--- src/rtl/computer_pkg.sv ---
// computer_pkg: shared loader state encoding and RAM geometry constants.
package computer_pkg;
  typedef enum logic [1:0] {IDLE, COLLECT, WRITE, DONE} state_t;
  localparam int RAM_ADDRESS_WIDTH = 10;
  localparam int WORD_BYTES = 4;
endpackage

--- src/rtl/byte_word_packer.sv ---
// byte_word_packer: assembles four pushed bytes little-endian into a 32-bit word.
module byte_word_packer (
  input  logic        clock,
  input  logic        reset,
  input  logic        i_clear,
  input  logic        i_push,
  input  logic [7:0]  i_byte,
  output logic [31:0] o_word,
  output logic        o_word_full
);
  logic [1:0]  r_count;
  logic [31:0] r_word;
  // o_word already contains the byte being pushed so a full word can be latched on the same edge
  always_comb begin
    o_word = r_word;
    o_word[{r_count, 3'b000} +: 8] = i_byte;
  end
  assign o_word_full = i_push && r_count == 2'd3;
  always_ff @(posedge clock) begin
    if (reset || i_clear) begin
      r_count <= '0;
      r_word  <= '0;
    end else if (i_push) begin
      r_count <= r_count + 2'd1;
      r_word  <= o_word;
    end
  end
endmodule

--- src/rtl/data_memory_loader.sv ---
// data_memory_loader: streams bytes into consecutive RAM words while holding the processor in reset.
module data_memory_loader
  import computer_pkg::*;
#(
  parameter int ADDRESS_WIDTH = RAM_ADDRESS_WIDTH,
  parameter int COUNT_WIDTH   = 9
) (
  input  logic                     clock,
  input  logic                     reset,
  input  logic                     start,
  input  logic [ADDRESS_WIDTH-1:0] base_address,
  input  logic [COUNT_WIDTH-1:0]   word_count,
  input  logic                     abort,
  input  logic [7:0]               byte_data,
  input  logic                     byte_valid,
  output logic                     byte_ready,
  output logic [ADDRESS_WIDTH-1:0] mem_write_address,
  output logic [31:0]              mem_write_data,
  output logic                     mem_write_enable,
  output logic                     processor_hold,
  output logic                     done
);
  state_t                   r_state;
  logic [ADDRESS_WIDTH-1:0] r_address;
  logic [COUNT_WIDTH-1:0]   r_remaining;
  logic                     w_push;
  logic                     w_full;
  logic [31:0]              w_word;
  assign w_push = byte_valid && byte_ready;
  byte_word_packer u_packer (
    .clock       (clock),
    .reset       (reset),
    .i_clear     (r_state != COLLECT),
    .i_push      (w_push),
    .i_byte      (byte_data),
    .o_word      (w_word),
    .o_word_full (w_full)
  );
  // write address/data are separate registers so they hold steady outside WRITE
  always_ff @(posedge clock) begin
    if (reset) begin
      r_state           <= IDLE;
      r_address         <= '0;
      r_remaining       <= '0;
      mem_write_address <= '0;
      mem_write_data    <= '0;
      mem_write_enable  <= 1'b0;
      byte_ready        <= 1'b0;
      processor_hold    <= 1'b0;
      done              <= 1'b0;
    end else begin
      case (r_state)
        COLLECT: begin
          if (abort) begin
            r_state        <= DONE;
            byte_ready     <= 1'b0;
            processor_hold <= 1'b0;
            done           <= 1'b1;
          end else if (w_full) begin
            r_state           <= WRITE;
            byte_ready        <= 1'b0;
            mem_write_enable  <= 1'b1;
            mem_write_data    <= w_word;
            mem_write_address <= r_address;
          end
        end
        WRITE: begin
          mem_write_enable <= 1'b0;
          r_address        <= r_address + ADDRESS_WIDTH'(WORD_BYTES);
          r_remaining      <= r_remaining - COUNT_WIDTH'(1);
          if (abort || r_remaining == COUNT_WIDTH'(1)) begin
            r_state        <= DONE;
            processor_hold <= 1'b0;
            done           <= 1'b1;
          end else begin
            r_state    <= COLLECT;
            byte_ready <= 1'b1;
          end
        end
        default: begin
          if (start) begin
            r_address      <= base_address & ~ADDRESS_WIDTH'(3);
            r_remaining    <= word_count;
            done           <= word_count == '0;
            processor_hold <= word_count != '0;
            byte_ready     <= word_count != '0;
            r_state        <= word_count == '0 ? DONE : COLLECT;
          end
        end
      endcase
    end
  end
endmodule

--- config.mk ---
export PLATFORM = asap7
export DESIGN_NAME = data_memory_loader
export DESIGN_NICKNAME = d
export VERILOG_FILES = /design/src/rtl/computer_pkg.sv /design/src/rtl/byte_word_packer.sv /design/src/rtl/data_memory_loader.sv
export SDC_FILE = /design/constraint.sdc
export NUM_CORES = 1
export LEC_CHECK = 0
export ABC_AREA = 0
export ABC_CLOCK_PERIOD_IN_PS = 250
export BUFFER_PORTS_ARGS = -buffer_cell BUFx2_ASAP7_75t_R
export CORE_UTILIZATION = 52
export CORNER = BC
export CTS_BUF_LIST = BUFx8_ASAP7_75t_R
export DETAILED_ROUTE_END_ITERATION = 6
export HOLD_SLACK_MARGIN = 3.0
export PLACE_DENSITY = 0.76
export SYNTH_ARGS = -nofsm -noshare
export SYNTH_HDL_FRONTEND = slang
export SYNTH_SLANG_ARGS = --single-unit
--- constraint.sdc ---
# times in ps, capacitances in fF
create_clock -name clock -period 250 [get_ports clock]
set_input_delay 25 -clock clock [delete_from_list [all_inputs] [get_ports clock]]
set_output_delay 25 -clock clock [all_outputs]
set_load 2 [all_outputs]
==> flow_metrics.tcl, run 1 <==
set metrics [dict create \
    status "finished, final reports clean" \
    syn_area_um2 62.1 \
    clock.fmax_mhz 4870 \
    gr-total-overflow 0 \
    grt_pass1_vias 4208 \
    cp-end-kind "flop" \
    drive_above_1_share_pct 36.1 \
    fin_skew_ps 2.21 \
    worstHoldPathCells 2 \
    avgSynthCellArea_um2 0.127 \
    finalCriticalPeriod_ps 205 \
    wire_per_inst_um 1.89 \
    cap_violations 0 \
    multiInputGateArea_um2 28.3 \
    clock_latency_ps 41 \
    setup_violations 0 \
    async_flop_share_pct 0 \
    clock-sinks 89 \
    drcViolationCount 0 \
    clk_path_buf_depth 2 \
    die_area_um2 167 \
    chipHeight_um 12.9 \
    gp_congestion 0.557 \
    slowest_delay_ps 58 \
    fp-row-count 40 \
    mostFrequentLayoutCells "DFFHQNx1 (89), INVx1 (81), BUFx2 (73)" \
    holdWs_ps 7.50 \
    tightest_slew_ps 110 \
    m4_usage_pct 2.86 \
    synth.distinct_cells 33 \
    ctsResizeCount 0 \
    grt.busiest_layer "M2" \
    nFillCells 623 \
    groute.layer.m3.usage_pct 16.5 \
    num_io_pins 78 \
    grt_pass1_wl_um 1910 \
    min_path_type "in -> reg" \
    area_delta_synth_final_pct 11.1 \
    die_w_um 12.9 \
    required_ps 278 \
    initialDrtViolationCount 159 \
    ys_ff_latch 89 \
    final_common_cell "DFFHQNx1" \
    detail-route-antenna-nets 0 \
    crit_path_max_fanout 36 \
    cp-start-kind "flop" \
    vias 4521 \
    vdd.ir_drop.worst_mv 7.14 \
    n_antenna_cell 0 \
    synthCells 490 \
    hpwl_um 838 \
    core-area_um2 117 \
    p_per_area_mw_per_mm2 17700 \
    root_buffer "BUFx8" \
    detail_route.first_pass.iterations 4 \
    grt_max_degree 54 \
    io_buffers 73 \
    ys.flop_type "DFFHQNx1" \
    nets 571 \
    cp_cell_sequence "OR3x1, BUFx3, OA21x2, AND3x1, AOI211x1" \
    grt_use_total_pct 8.74 \
    cp_slowest_cell "DFFHQNx1" \
    period_share_pct 82.1 \
    gr-usage-m2_pct 20.4 \
    initial_core_util_pct 53.0 \
    setup_tns_ps 0 \
    worstPathArrival_ps 233 \
    yosys_warnings 1 \
    cts_hold_buf 0 \
    p_leak_nw 43.3 \
    postCtsSetupRepairBufs 0 \
    htreeDepth 3 \
    clk_pin_slew_ps 13 \
    ff_latch_area_um2 26.0 \
    reg2reg_depth 5 \
    rsz0062_at_grt "no" \
    routed_wl_um 1180 \
    path_class "reg -> reg" \
    final_max_slew_viol_count 0 \
    routed_via_density 7.26 \
    cts_tree "built" \
    seq_area_frac_synth_pct 41.8 \
    max_slew_margin_pct 65.6 \
    hold_viol 0 \
    cts_buffers 9 \
]
-- layout make-up --
cell class,count,area share [%]
Clock inverter,5,0.845
Multi-Input combinational cell,270,40.9
Inverter,82,5.28
Timing Repair Buffer,85,9.31
Sequential cell,89,37.6
Tie cell,2,0.127
Clock buffer,10,2.53
Tap cell,80,3.38
-- state kept, by name, indices dropped and copies added (netlist names) --
register,count
byte_ready,1
done,1
mem_write_address,8
mem_write_data,32
mem_write_enable,1
processor_hold,1
r_address,8
r_remaining,9
r_state,2
u_packer.r_count,2
u_packer.r_word,24
-- report_power, final --
part	internal (W)	switching [W]
clock	0.000191	0.000194
combinational	0.0000983	0.000136
sequential	0.000575	0.0000289
-- worst max-delay path: cells and delay by family (launching register included) --
kind                   cells  cell delay, ps
buffers and inverters      1              33
flip-flops                 1              58
AND/OR/NAND/NOR            2              53
AO/OA/AOI/OAI              2              43
-- through the flow --
stage	total power (W)	instance area [µm²]	instances	util (%)	setup WS (ps)
after global routing	0.00125	69.1	623	58.9	40.1
after detailed placement	0.000855	66.7	608	56.9	43.5
final	0.00122	69.1	623	58.9	44.9
after floorplan	0.000831	62.2	491	-	61.5
after CTS	0.00122	69.1	623	58.9	45.9
after global placement	0.000852	66.7	608	56.9	46.5
-- synthesized netlist by cell type (2+ instances only) --
cell | instances | share of area, %
AND4x1 | 7 | 1.1
AND2x2 | 5 | 0.70
NOR2x1 | 7 | 0.99
OR3x1 | 21 | 3.0
BUFx6f | 8 | 1.9
OA21x2 | 12 | 2.0
AO21x1 | 16 | 2.3
OR5x1 | 25 | 4.7
OR4x1 | 11 | 1.8
DFFHQNx1 | 89 | 42
AND3x1 | 12 | 1.7
MAJx2 | 2 | 0.42
INVx1 | 80 | 5.6
BUFx3 | 9 | 1.3
NAND2x1 | 43 | 6.1
OAI22x1 | 3 | 0.70
AO32x1 | 4 | 0.75
AOI21x1 | 10 | 1.9
BUFx2 | 31 | 3.6
OA211x2 | 67 | 13
OAI21x1 | 10 | 1.9
AOI211x1 | 2 | 0.56
OR2x2 | 6 | 0.84
-- metal layers --
metal / routed length, µm / vias up
M4: 120 / 61
M3: 544 / 277
M2: 466 / 2384
M7: 0 / -
M6: 0 / 0
M1: - / 1799
M5: 47 / 0
-- kinds of logic (layout without fill, tap and decap cells) --
family	after synthesis	in the layout	share of synthesized area, %
flip-flops	89	89	41.8
AO/OA/AOI/OAI	127	127	23.4
other	1	2	0.0704
adder cells (fa/ha/maj)	2	2	0.422
AND/OR/NAND/NOR	141	141	21.7
buffers and inverters	130	182	12.6
-- final timing paths --
check / from / to / slack, ps
worst max-delay path: r_state[0] / byte_ready / 45
worst min-delay path: byte_data[7] / u_packer.r_word[15] / 8
worst max register to register: r_state[0] / byte_ready / 45
worst min register to register: byte_ready / byte_ready / 46
(Power assumes the default switching activity.)
==> run 2: changes to the inputs <==
--- a/config.mk
+++ b/config.mk
@@ -6,7 +6,7 @@
 export NUM_CORES = 1
 export LEC_CHECK = 0
 export ABC_AREA = 0
-export ABC_CLOCK_PERIOD_IN_PS = 250
+export ABC_CLOCK_PERIOD_IN_PS = 200
 export BUFFER_PORTS_ARGS = -buffer_cell BUFx2_ASAP7_75t_R
 export CORE_UTILIZATION = 52
 export CORNER = BC
==> constraint.sdc (replaced) <==
# times in ps, capacitances in fF
create_clock -name clock -period 200 [get_ports clock]
set_input_delay 20 -clock clock [delete_from_list [all_inputs] [get_ports clock]]
set_output_delay 20 -clock clock [all_outputs]
set_load 2 [all_outputs]
==> run 2 against run 1 <==
Net effect: design area up 2.6%; maximum frequency up 11%; utilization up 1.5 points; largest power group unchanged.
==> flow_metrics.tcl, run 2 (synthesis gave the netlist of run 1 again) <==
set metrics [dict create \
    status "finished, final reports clean" \
    reg2reg_depth 6 \
    clk_pin_slew_ps 15 \
    cts_hold_buf 3 \
    min_path_type "in -> reg" \
    rsz0062_at_grt "no" \
    clock-sinks 89 \
    routed_via_density 7.22 \
    setup_tns_ps 0 \
    detail_route.first_pass.iterations 4 \
    n_antenna_cell 0 \
    vias 4649 \
    clock.fmax_mhz 5410 \
    dp.cells 624 \
    finalCriticalPeriod_ps 185 \
    largest_reg_flops 32 \
    initialDrtViolationCount 143 \
    detail-route-antenna-nets 0 \
    ctsResizeCount 0 \
    vdd.ir_drop.worst_mv 9.22 \
    postCtsSetupRepairBufs 0 \
    cts_tree "built" \
    root_buffer "BUFx8" \
    clock_latency_ps 41 \
    worstHoldPathCells 2 \
    fin_skew_ps 2.52 \
    chipHeight_um 12.9 \
    top_regs "mem_write_data: 32 flops, u_packer.r_word: 24 flops, r_remaining: 9 flops" \
    routed_wl_um 1200 \
    cap_violations 0 \
    grt_max_degree 42 \
    grt_pass1_wl_um 1950 \
    io_buffers 73 \
    hpwl_um 853 \
    clk_path_buf_depth 2 \
    cts_buffers 9 \
    p_leak_nw 45.4 \
    worstPathArrival_ps 224 \
    tightest_slew_ps 60.7 \
    stdcell_count 644 \
    grt_use_total_pct 8.87 \
    cp-start-kind "flop" \
    num_io_pins 78 \
    drive_above_1_share_pct 38.5 \
    die_area_um2 167 \
    nets 591 \
    final_max_slew_viol_count 0 \
    core-area_um2 117 \
    p_per_area_mw_per_mm2 22500 \
    max_slew_margin_pct 81.0 \
    area_delta_synth_final_pct 14.0 \
    wire_per_inst_um 1.86 \
    final_common_cell "DFFHQNx1" \
    required_ps 239 \
    hold_viol 0 \
    mostFrequentLayoutCells "DFFHQNx1 (89), INVx1 (81), BUFx2 (77)" \
    period_share_pct 92.4 \
    cp-end-kind "flop" \
    initial_core_util_pct 53.0 \
    nFillCells 587 \
    path_class "reg -> reg" \
    crit_path_max_fanout 27 \
    regMostFlops "mem_write_data" \
    fp-row-count 40 \
    setup_violations 0 \
    drcViolationCount 0 \
    die_w_um 12.9 \
    gr-total-overflow 0 \
    grt_pass1_vias 4331 \
    htreeDepth 3 \
    gp_congestion 0.552 \
]
-- run 2: final timing paths --
check / start / to / slack (ps)
worst min register to register: r_remaining[5] / r_remaining[5] / 45
worst min-delay path: byte_data[6] / u_packer.r_word[22] / 4
worst max register to register: u_packer.r_count[0] / mem_write_address[7] / 15
worst max-delay path: u_packer.r_count[0] / mem_write_address[7] / 15
-- run 2: worst max-delay path: stages (launching register included) --
cell,delay [ps]
DFFHQNx1,41
OR2x2,28
OR3x2,34
NOR2x2,10
BUFx3,30
NAND2x1,8
OA211x2,26
-- run 2: layout make-up --
class                   instances  area, µm²  share of cell area, %
clock buffers                  12       2.10                   2.96
flip-flops and latches         89       26.0                   36.6
repair buffers                105       8.12                   11.5
tie cells                       2     0.0875                  0.124
clock inverters                 4      0.321                  0.453
multi-input cells             270       28.3                   39.9
well taps                      80       2.33                   3.29
inverters                      82       3.65                   5.15
-- run 2: metal layers --
| layer | GRT usage, % | routed length, µm |
|---|---|---|
| M6 | 0 | 0 |
| M3 | 17.2 | 573 |
| M2 | 20.6 | 445 |
| M5 | 2.76 | 43 |
| M4 | 2.96 | 135 |
| M7 | 0 | 0 |
-- run 2: where the power goes --
group          switching (W)  internal, W  leakage, nW
clock               0.000243     0.000282         2.05
combinational       0.000181     0.000139         28.7
sequential         0.0000306     0.000719         14.6
-- run 2: through the flow --
stage	hold slack, ps	setup slack [ps]	utilization (%)	total power (W)	instance area, µm²
after global placement	44.5	14.4	58.1	0.00108	68.1
after CTS	3.23	17.7	60.4	0.00160	70.8
after global routing	3.11	10.2	60.4	0.00163	70.8
after detailed placement	44.7	12.5	58.1	0.00109	68.1
after floorplan	29.7	11.5	-	0.00104	62.2
final	3.76	15.2	60.4	0.00159	70.8
